--- config.mk ---
export PLATFORM = ihp-sg13g2
export DESIGN_NAME = comparator_magnitude_multicycle_flat
export DESIGN_NICKNAME = d
export VERILOG_FILES = /design/src/rtl/comparator_magnitude_multicycle_if.sv /design/src/rtl/comparator_magnitude_multicycle.sv /design/src/flat_wrapper.sv
export SDC_FILE = /design/constraint.sdc
export NUM_CORES = 1
export LEC_CHECK = 0
export BUFFER_PORTS_ARGS = -buffer_cell sg13g2_buf_2
export CELL_PAD_IN_SITES_DETAIL_PLACEMENT = 1
export CELL_PAD_IN_SITES_GLOBAL_PLACEMENT = 1
export CORE_MARGIN = 20
export CORE_UTILIZATION = 43
export DETAILED_ROUTE_END_ITERATION = 8
export HOLD_SLACK_MARGIN = 0.08
export PLACE_DENSITY_LB_ADDON = 0.1
export SYNTH_ARGS = -nofsm -noshare
export SYNTH_HDL_FRONTEND = slang
export SYNTH_SLANG_ARGS = --single-unit
--- constraint.sdc ---
create_clock -name clk -period 1.1 [get_ports clk]
set_input_delay 0.33 -clock clk [delete_from_list [all_inputs] [get_ports clk]]
set_output_delay 0.33 -clock clk [all_outputs]
set_load 0.03 [all_outputs]
--- src/rtl/comparator_magnitude_multicycle_if.sv ---
// Operand/result bundle for the multi-cycle magnitude comparator.
// The master issues requests and the slave returns busy/done plus result flags.
interface comparator_magnitude_multicycle_if #(
    parameter int WIDTH = 8
);
    logic             start;
    logic             is_signed;
    logic [WIDTH-1:0] A;
    logic [WIDTH-1:0] B;
    logic             busy;
    logic             done;
    logic             A_greater_than_B;
    logic             A_equal_B;
    logic             A_less_than_B;

    modport master (
        output start, is_signed, A, B,
        input  busy, done, A_greater_than_B, A_equal_B, A_less_than_B
    );

    modport slave (
        input  start, is_signed, A, B,
        output busy, done, A_greater_than_B, A_equal_B, A_less_than_B
    );
endinterface

--- src/rtl/comparator_magnitude_multicycle.sv ---
// Magnitude comparator that walks the operands DIGIT bits per cycle, MSB first,
// and stops at the first differing digit.
//
// state   | meaning
// IDLE    | waiting for start
// COMPARE | comparing one digit per cycle
// DONE    | one-cycle result pulse; start here is accepted back-to-back
module comparator_magnitude_multicycle #(
    parameter int WIDTH = 8,
    parameter int DIGIT = 2
) (
    input  logic clk,
    input  logic reset,
    comparator_magnitude_multicycle_if.slave bus
);
    localparam int NDIG  = WIDTH / DIGIT;
    localparam int CNT_W = $clog2(NDIG + 1);
    localparam logic [WIDTH-1:0] MSB_MASK = {1'b1, {(WIDTH-1){1'b0}}};

    typedef enum logic [1:0] {
        IDLE,
        COMPARE,
        DONE
    } state_t;

    state_t           state_q, state_d;
    logic [WIDTH-1:0] a_q, a_d;
    logic [WIDTH-1:0] b_q, b_d;
    logic [CNT_W-1:0] cnt_q, cnt_d;
    logic             gt_q, gt_d;
    logic             eq_q, eq_d;
    logic             lt_q, lt_d;

    logic [DIGIT-1:0] a_dig;
    logic [DIGIT-1:0] b_dig;
    logic [WIDTH-1:0] sign_mask;

    assign a_dig     = a_q[WIDTH-1 -: DIGIT];
    assign b_dig     = b_q[WIDTH-1 -: DIGIT];
    // Flipping the sign bit maps two's complement onto offset binary.
    assign sign_mask = bus.is_signed ? MSB_MASK : '0;

    always_comb begin
        state_d = state_q;
        a_d     = a_q;
        b_d     = b_q;
        cnt_d   = cnt_q;
        gt_d    = gt_q;
        eq_d    = eq_q;
        lt_d    = lt_q;
        case (state_q)
            IDLE, DONE: begin
                state_d = IDLE;
                if (bus.start) begin
                    a_d     = bus.A ^ sign_mask;
                    b_d     = bus.B ^ sign_mask;
                    cnt_d   = CNT_W'(NDIG);
                    gt_d    = 1'b0;
                    eq_d    = 1'b0;
                    lt_d    = 1'b0;
                    state_d = COMPARE;
                end
            end
            COMPARE: begin
                if (a_dig != b_dig) begin
                    gt_d    = (a_dig > b_dig);
                    lt_d    = (a_dig < b_dig);
                    state_d = DONE;
                end else if (cnt_q == CNT_W'(1)) begin
                    eq_d    = 1'b1;
                    state_d = DONE;
                end else begin
                    a_d   = a_q << DIGIT;
                    b_d   = b_q << DIGIT;
                    cnt_d = cnt_q - CNT_W'(1);
                end
            end
            default: state_d = IDLE;
        endcase
    end

    always_ff @(posedge clk) begin
        if (reset) begin
            state_q <= IDLE;
            a_q     <= '0;
            b_q     <= '0;
            cnt_q   <= '0;
            gt_q    <= 1'b0;
            eq_q    <= 1'b0;
            lt_q    <= 1'b0;
        end else begin
            state_q <= state_d;
            a_q     <= a_d;
            b_q     <= b_d;
            cnt_q   <= cnt_d;
            gt_q    <= gt_d;
            eq_q    <= eq_d;
            lt_q    <= lt_d;
        end
    end

    assign bus.busy             = (state_q == COMPARE);
    assign bus.done             = (state_q == DONE);
    assign bus.A_greater_than_B = gt_q;
    assign bus.A_equal_B        = eq_q;
    assign bus.A_less_than_B    = lt_q;
endmodule

--- src/flat_wrapper.sv ---
// flat-port wrapper written by rule: the top's interface ports become plain ports
module comparator_magnitude_multicycle_flat 
#(
    parameter int WIDTH = 8,
    parameter int DIGIT = 2
)
  (clk, reset, bus_start, bus_is_signed, bus_A, bus_B, bus_busy, bus_done, bus_A_greater_than_B, bus_A_equal_B, bus_A_less_than_B);
  comparator_magnitude_multicycle_if #(.WIDTH(WIDTH)) bus_i ();
  input  logic clk;
  input  logic reset;
  input wire logic [$bits(bus_i.start)-1:0] bus_start;
  input wire logic [$bits(bus_i.is_signed)-1:0] bus_is_signed;
  input wire logic [$bits(bus_i.A)-1:0] bus_A;
  input wire logic [$bits(bus_i.B)-1:0] bus_B;
  output wire logic [$bits(bus_i.busy)-1:0] bus_busy;
  output wire logic [$bits(bus_i.done)-1:0] bus_done;
  output wire logic [$bits(bus_i.A_greater_than_B)-1:0] bus_A_greater_than_B;
  output wire logic [$bits(bus_i.A_equal_B)-1:0] bus_A_equal_B;
  output wire logic [$bits(bus_i.A_less_than_B)-1:0] bus_A_less_than_B;
  assign bus_i.start = bus_start;
  assign bus_i.is_signed = bus_is_signed;
  assign bus_i.A = bus_A;
  assign bus_i.B = bus_B;
  assign bus_busy = bus_i.busy;
  assign bus_done = bus_i.done;
  assign bus_A_greater_than_B = bus_i.A_greater_than_B;
  assign bus_A_equal_B = bus_i.A_equal_B;
  assign bus_A_less_than_B = bus_i.A_less_than_B;
  comparator_magnitude_multicycle #(.WIDTH(WIDTH), .DIGIT(DIGIT)) u_core (.clk(clk), .reset(reset), .bus(bus_i));
endmodule
==> results of run 1 <==
-- state kept, by name, indices dropped and copies added (netlist names) --
signal,count
u_core.bus.A_equal_B,1
u_core.state_q,2
u_core.b_q,8
u_core.bus.A_greater_than_B,1
u_core.a_q,8
u_core.bus.A_less_than_B,1
u_core.cnt_q,3
-- per-stage QoR --
stage	cell area, sq um	hold slack (ns)	power, mW	utilization	setup slack, ns
floorplan	2410	0.272	1.56	-	0.0769
global placement	2730	0.276	1.66	0.557	0.0643
detailed placement	2740	0.282	1.68	0.560	-0.0464
CTS	2820	0.294	2.04	0.576	0.00203
global route	2860	0.311	2.12	0.585	-0.0437
finish	2860	0.291	2.05	0.585	0.0437
-- worst max-delay path: cells and delay by family (launching register included) --
kind,cells,cell delay [ns]
DFF,1,0.21
and+or+nand+nor,1,0.13
buffers and inverters,2,0.19
-- where the power goes --
group	total (mW)	internal, mW	switching [mW]
clock network	0.357	0.168	0.189
registers	1.33	1.30	0.0282
logic	0.362	0.152	0.210
total	2.05	1.62	0.427
-- final timing paths --
check	from	endpoint	slack, ns	cells past startpoint
setup / recovery	u_core.state_q[0]	bus_busy	0.04	3
hold / removal	u_core.bus.A_equal_B	u_core.bus.A_equal_B	0.29	2
setup reg to reg	u_core.b_q[7]	u_core.bus.A_greater_than_B	0.05	5
hold reg to reg	u_core.bus.A_equal_B	u_core.bus.A_equal_B	0.29	2
-- cells in the mapped netlist, drive strengths merged, types with 2 or more instances --
master	count	area share
nand3b	2	0.011
and2	2	0.0081
a22oi	2	0.0097
a221oi	10	0.065
xnor2	2	0.013
nand2	8	0.026
inv	17	0.041
dfrbpq	24	0.52
nor2	5	0.018
xor2	4	0.026
a21oi	11	0.047
nor3	2	0.0081
nand3	7	0.028
o21ai	21	0.085
nor2b	5	0.023
buf	7	0.030
-- area by class of cell --
type | instances | area, sq um | area share
inverter | 17 | 92.5 | 0.0323
sequential | 24 | 1180 | 0.411
timing repair buffer | 49 | 448 | 0.156
clock buffer | 5 | 72.6 | 0.0253
tie | 24 | 174 | 0.0608
multi-input combinational | 87 | 900 | 0.314
-- cell families after synthesis --
logic type / synth area share
AOI/OAI and AO/OA: 0.212
and+or+nand+nor: 0.142
DFF: 0.524
buffers and inverters: 0.0712
xor gates and xnor gates: 0.0388
muxes: 0.00809
other: 0.00324
-- routing by layer --
| layer | global-route usage | vias up | part of all wire |
|---|---|---|---|
| Metal1 | - | 613 | - |
| Metal3 | 0.0753 | 8 | 0.40 |
| Metal2 | 0.144 | 517 | 0.60 |
| Metal4 | 0 | 0 | 0.0038 |
| Metal5 | 0 | - | 0 |
-- repair_timing --
item / CTS / global route
cloned: 0 / 0
setup buffers: 0 / 4
hold buffers: 0 / 0
endpoints found under the setup margin: 1 / 16
resized for setup: 3 / 3
pin swaps: 0 / 2
==> reports/metrics.cfg, run 1 <==
[run_status]
outcome=finished clean

[sta]
slew-limit-headroom=0.910
setup_viol=0
hold_violations=0
fin_crit_ns=1.06
fmax_ghz=0.947
drv_slew=0
finClkSkew_ns=0.00369
drv_fanout=0
period_share=0.960
setup_tns_ns=0
worstMarginPinSlew_ns=0.224

[clock_tree]
numCtsBuffers=5
cts_num_sinks=24
cts_tree=built
h-tree-depth=2
clock_latency_ns=0.19
cts_root_buf=buf_4
cts_buffer_depth=2
clk_pin_slew_ns=0.05

[yosys]
syn_area_sq_mm=0.00224
syn_avg_cell_area_sq_um=16.5
ys_warn_count=1
ys_types=28
synth_seq_cells=24
synth_flop_cell=dfrbpq_1
syn_inst=136
yosysSeqAreaShare=0.524

[routing]
wl_metal4_um=18
drc_errors=0
dr_wl_metal3_um=1880
ant_nets=0
vias=1138
wl_metal2_um=2810
finalWirelength_um=4700
via_per_inst=5.52
dr.pass1.iters=4
wl_per_cell_um=22.8
drt_iter0_drc=57

[place]
numPortBuffers=24
dpl.cell_count=197
dp_hpwl_um=3700
gp_congestion=0.473

[setup_path]
path_cells=nor2b_2 -> buf_2 -> buf_4
arrival_ns=0.73
worst_setup_path_end_kind=output port
start_kind=flop
cpPeakStageDelay_ns=0.21
cp_max_fo=4
crit_slowest_cell=dfrbpq_2
critPathRequiredTime_ns=0.77
crit_type=reg2out

[final_layout]
diodes=0
drive_above_1_share=0.209
finalNetCount=228
final_common_cell=buf_2
final_cell_mix=buf_2, tiehi, dfrbpq_1
fin_cells=206
nFillCells=343
area_growth_pct=27.8

[floorplanning]
die_area_sq_mm=0.0126
design.portCount=25
start_util=0.458
core_sq_mm=0.00490
core.rowCount=18
n_tap_cell=0
die-width_um=112
die_height_um=112

[min_path]
worstHoldPathType=reg2reg

[power_and_ir_drop]
leakagePower_nw=120
peakVddDrop_mv=7.76
p_per_area_mw_per_mm2=714

[global_routing]
track_usage=0.0526
gr-total-overflow=0
grt_pass1_vias=1172
grt_max_degree=9
grt_pass1_wl_um=7210
antenna_found_initial=0

[job]
drv_cap=0

(Power assumes the default switching activity.)
==> run 2, diff against run 1 <==
CORE_UTILIZATION = 35   (was 43)
PLACE_DENSITY = 0.66   (was unset)
PLACE_DENSITY_LB_ADDON = unset   (was 0.1)
==> reports/metrics.cfg, run 2 (same netlist as run 1, synthesis figures left out) <==
[routing]
finalWirelength_um=4660  ; -0.91%
dr.pass1.iters=4  ; unchanged
drt_iter0_drc=58  ; +1.8%
vias=1110  ; -2.5%
drc_errors=0  ; unchanged
wl_per_cell_um=23.0  ; +0.55%
ant_nets=0  ; unchanged
via_per_inst=5.47  ; -1.0%

[final_layout]
final_core_util=0.471  ; -0.113
final_common_cell=buf_2
finalNetCount=225  ; -1.3%
drive_above_1_share=0.202  ; -0.00677
reg.largest.list=u_core.a_q (8), u_core.b_q (8), u_core.cnt_q (3)
diodes=0  ; unchanged
area_growth_pct=26.6
fin_area_sq_mm=0.00284  ; -0.89%
final_cell_mix=buf_2, tiehi, dfrbpq_1

[place]
numPortBuffers=24  ; unchanged
place_area_sq_mm=0.00274  ; unchanged
gp_congestion=0.484  ; +2.3%
dp_slack_ns=0.0265  ; +0.0729 ns
dp_hpwl_um=3780  ; +2.2%

[sta]
setup_viol=0  ; unchanged
rsz0062_at_grt=true
finClkSkew_ns=0.00503  ; +0.00134 ns
drv_fanout=0  ; unchanged
period_share=0.950  ; -0.0103
holdWs_ns=0.296  ; +0.00430 ns
worstMarginPinSlew_ns=0.209  ; -0.0152 ns
fin_ws_ns=0.0551  ; +0.0113 ns
drv_slew=0  ; unchanged
hold_violations=0  ; unchanged
fmax_ghz=0.957  ; +1.1%
fin_crit_ns=1.04  ; -0.0113 ns
slew-limit-headroom=0.917  ; +0.00605

[floorplanning]
die-width_um=120  ; +7.0%
die_height_um=120  ; +7.0%
core_sq_mm=0.00602  ; +23%
design.portCount=25  ; unchanged
die_area_sq_mm=0.0144  ; +14%
start_util=0.372  ; -0.0855
n_tap_cell=0  ; unchanged
core.rowCount=20  ; +2

[clock_tree]
clk_pin_slew_ns=0.04  ; about the same
h-tree-depth=2  ; unchanged
cts_root_buf=buf_4
numCtsBuffers=5  ; unchanged
clock_latency_ns=0.19  ; about the same
cts_num_sinks=24  ; unchanged
cts_buffer_depth=2  ; unchanged
cts_tree=built

[setup_path]
timing.rr.start=u_core.state_q[0]
cpPeakStageDelay_ns=0.20  ; about the same
arrival_ns=0.71  ; -0.02 ns
worst_setup_path_end_kind=output port
crit_type=reg2out
cp_max_fo=4  ; unchanged
crit_path_start=u_core.state_q[0]
start_kind=flop
critPathRequiredTime_ns=0.77  ; about the same
crit_slowest_cell=dfrbpq_2
crit_buf_inv=2  ; unchanged
path_cells=nor2b_2 -> buf_2 -> buf_4
crit_family=flip-flops

[global_routing]
antenna_found_initial=0  ; unchanged
track_usage=0.0487  ; -0.00386
gr-total-overflow=0  ; unchanged
grt_max_degree=9  ; unchanged
grt_pass1_vias=1231  ; +5.0%
grt_pass1_wl_um=7500  ; +4.0%

[job]
drv_cap=0  ; unchanged

[min_path]
min_from=u_core.b_q[1]
worstHoldPathType=reg2reg

[power_and_ir_drop]
p_per_area_mw_per_mm2=718  ; +0.44%
leakagePower_nw=191  ; +59%
peakVddDrop_mv=3.95  ; -49%

[run_status]
outcome=finished clean

==> run 2: cell types whose count changed in the layout (fill, tap and decap cells not counted), sizes merged <==
cell and change:
buf -3
==> run 2: worst min-delay path: cells and delay by family, from the launching register on <==
kind | cells | cell delay (ns)
simple gates | 1 | 0.04
flops | 1 | 0.18
compound gates | 1 | 0.05
==> run 2: metrics by stage <==
| step | cells | TNS [ns] | power, mW |
|---|---|---|---|
| after CTS | 202 | 0 | 2.05 |
| after global placement | 196 | 0 | 1.68 |
| after global routing | 203 | -0.00319 | 2.13 |
| final | 203 | 0 | 2.04 |
| after detailed placement | 196 | 0 | 1.69 |
| after floorplan | 159 | 0 | 1.56 |
==> run 2: repair_timing <==
item	in CTS	in global routing
setup buffers	1	1
setup endpoints to repair	1	6
hold buffers	0	0
gates cloned	0	0
pin swaps	0	1
resized for setup	3	1
==> run 2: cell type report <==
type	instances	area (sq um)
clock buffers	5	72.6
fillers	439	3180
inverters	17	92.5
multi-input cells	87	900
flip-flops and latches	24	1180
tie cells	24	174
repair buffers	46	423
==> run 2: per-layer routing <==
metal	wire length (um)	share of wire	global-route usage	vias to the layer above
Metal2	2640	0.57	0.129	482
Metal3	1940	0.42	0.0731	22
Metal1	-	-	-	606
Metal5	0	0	0	-
Metal4	84	0.018	0	0
==> run 2: worst paths after layout <==
path | to | slack [ns] | cells after the start
worst max register to register | u_core.b_q[3] | 0.09 | 6
worst max-delay path | bus_busy | 0.06 | 3
worst min-delay path | u_core.b_q[1] | 0.30 | 2
worst min register to register | u_core.b_q[1] | 0.30 | 2
==> run 2: where the power goes <==
group / internal, mW / switching, mW
Clock: 0.168 / 0.184
Sequential: 1.30 / 0.0277
Combinational: 0.154 / 0.203
==> run 3, diff against run 2 <==
CORE_MARGIN = unset   (was 20)
==> reports/metrics.cfg, run 3 (same netlist as run 1, synthesis figures left out) <==
[place]
gp_congestion=0.484  ; about the same
place_area_sq_mm=0.00272  ; -0.93%
numPortBuffers=24  ; unchanged
dp_hpwl_um=3810  ; +0.76%

[sta]
slew-limit-headroom=0.909  ; -0.00743
fin_crit_ns=1.04  ; -0.000710 ns
setup_viol=0  ; unchanged
fmax_ghz=0.958  ; about the same
worstMarginPinSlew_ns=0.228  ; +0.0186 ns
drv_slew=0  ; unchanged
drv_fanout=0  ; unchanged
setup_tns_ns=0  ; unchanged
period_share=0.949  ; about the same
rsz0062_at_grt=false
hold_violations=0  ; unchanged
finClkSkew_ns=0.00671  ; +0.00168 ns

[routing]
vias=1095  ; -1.4%
dr.pass1.iters=4  ; unchanged
wl_per_cell_um=23.4  ; +2.0%
wl_metal2_um=2770  ; +5.0%
drc_errors=0  ; unchanged
drt_iter0_drc=53  ; -8.6%
wl_metal4_um=8  ; -90%
via_per_inst=5.42  ; -0.86%
dr_wl_metal3_um=1950  ; +0.67%
finalWirelength_um=4730  ; +1.5%
ant_nets=0  ; unchanged

[final_layout]
final_cell_mix=buf_2, dfrbpq_1, tiehi
reg.largest.list=u_core.a_q (8), u_core.b_q (8), u_core.cnt_q (3)
area_growth_pct=26.8
drive_above_1_share=0.203  ; +0.00100
diodes=0  ; unchanged
final_common_cell=buf_2
finalNetCount=224  ; -0.44%
fin_area_sq_mm=0.00284  ; +0.13%

[power_and_ir_drop]
leakagePower_nw=192  ; +0.66%
peakVddDrop_mv=9.49  ; +140%
p_per_area_mw_per_mm2=719  ; +0.14%

[clock_tree]
h-tree-depth=2  ; unchanged
numCtsBuffers=5  ; unchanged
cts_tree=built
cts_num_sinks=24  ; unchanged
cts_root_buf=buf_4
clk_pin_slew_ns=0.05  ; about the same
cts_buffer_depth=2  ; unchanged
clock_latency_ns=0.20  ; about the same

[global_routing]
antenna_found_initial=0  ; unchanged
grt_max_degree=9  ; unchanged
grtUsagemetal4=0  ; unchanged
grt_util_metal3=0.0779  ; +0.00479
gr-total-overflow=0  ; unchanged
track_usage=0.0525  ; +0.00379
grt_pass1_vias=1207  ; -1.9%
grt.busiest_layer=Metal2
grt.metal2_usage=0.140  ; +0.0105
grt_pass1_wl_um=7420  ; -1.1%

[setup_path]
crit_type=reg2out
r2r_slack_ns=0.09  ; about the same
path_cells=nor2b_2 -> buf_2 -> buf_8
critPathRequiredTime_ns=0.77  ; about the same
rr_endpoint=u_core.b_q[0]
timing.rr.start=u_core.a_q[7]
cpPeakStageDelay_ns=0.19  ; about the same
reg2regPathDepth=6  ; unchanged
start_kind=flop
arrival_ns=0.71  ; about the same
cp_max_fo=3  ; -1
crit_slowest_cell=dfrbpq_1
worst_setup_path_end_kind=output port

[floorplanning]
core_sq_mm=0.00602  ; unchanged
die_area_sq_mm=0.0132  ; -8.2%
n_tap_cell=0  ; unchanged
die-width_um=115  ; -4.2%
core.rowCount=20  ; unchanged
start_util=0.372  ; unchanged
design.portCount=25  ; unchanged
die_height_um=115  ; -4.2%

[min_path]
min_from=u_core.bus.A_equal_B
worstHoldPathType=reg2reg
min_to=u_core.bus.A_equal_B
min_path_cells=2  ; unchanged

[run_status]
outcome=finished clean

[job]
drv_cap=0  ; unchanged

[run 3: area by class of cell]
cell class,instances,area [sq um]
Tie cell,24,174
Timing Repair Buffer,45,421
Clock buffer,5,72.6
Sequential cell,24,1180
Multi-Input combinational cell,87,907
Fill cell,435,3180
Inverter,17,92.5
[run 3: critical path, delay by kind of cell, from the launching register on]
kind / cells / cell delay (ns)
buffers and inverters: 2 / 0.19
AND/OR/NAND/NOR: 1 / 0.14
flip-flops: 1 / 0.19
[run 3: layer usage]
metal,vias up,share of wire
Metal2,488,0.59
Metal5,-,0
Metal4,0,0.0017
Metal1,603,-
Metal3,4,0.41
[run 3: worst max path at each step]
stage / start / endpoint / slack, ns / cells past startpoint
5_1_grt: u_core.state_q[0] / bus_busy / 0.002 / 3
6_report: u_core.state_q[0] / bus_busy / 0.06 / 3
4_1_cts: u_core.a_q[6] / u_core.b_q[5] / 0.02 / 5
2_1_floorplan: u_core.state_q[0] / u_core.a_q[2] / 0.08 / 5
3_5_place_dp: bus_start / u_core.b_q[5] / 0.02 / 5
3_3_place_gp: u_core.a_q[6] / u_core.a_q[5] / 0.06 / 5
[run 3: stage by stage]
step	hold WS, ns	instances	util	power, mW	worst slack (ns)
3_3_place_gp	0.279	194	0.451	1.67	0.0630
3_5_place_dp	0.285	194	0.451	1.69	0.0158
2_1_floorplan	0.272	159	-	1.56	0.0769
4_1_cts	0.295	199	0.464	2.04	0.0162
6_report	0.295	202	0.472	2.04	0.0558
5_1_grt	0.306	202	0.472	2.14	0.00183
[run 3: report_power, final]
group / total (mW) / internal [mW] / switching, mW
Combinational: 0.367 / 0.154 / 0.213
Clock: 0.350 / 0.168 / 0.182
Sequential: 1.33 / 1.30 / 0.0268
[run 3: repair_timing]
action	4_1_cts	5_1_grt
endpoints found under the setup margin	1	15
pin swaps	0	3
hold buffers	0	0
setup buffers	0	3
gates resized for setup	2	3
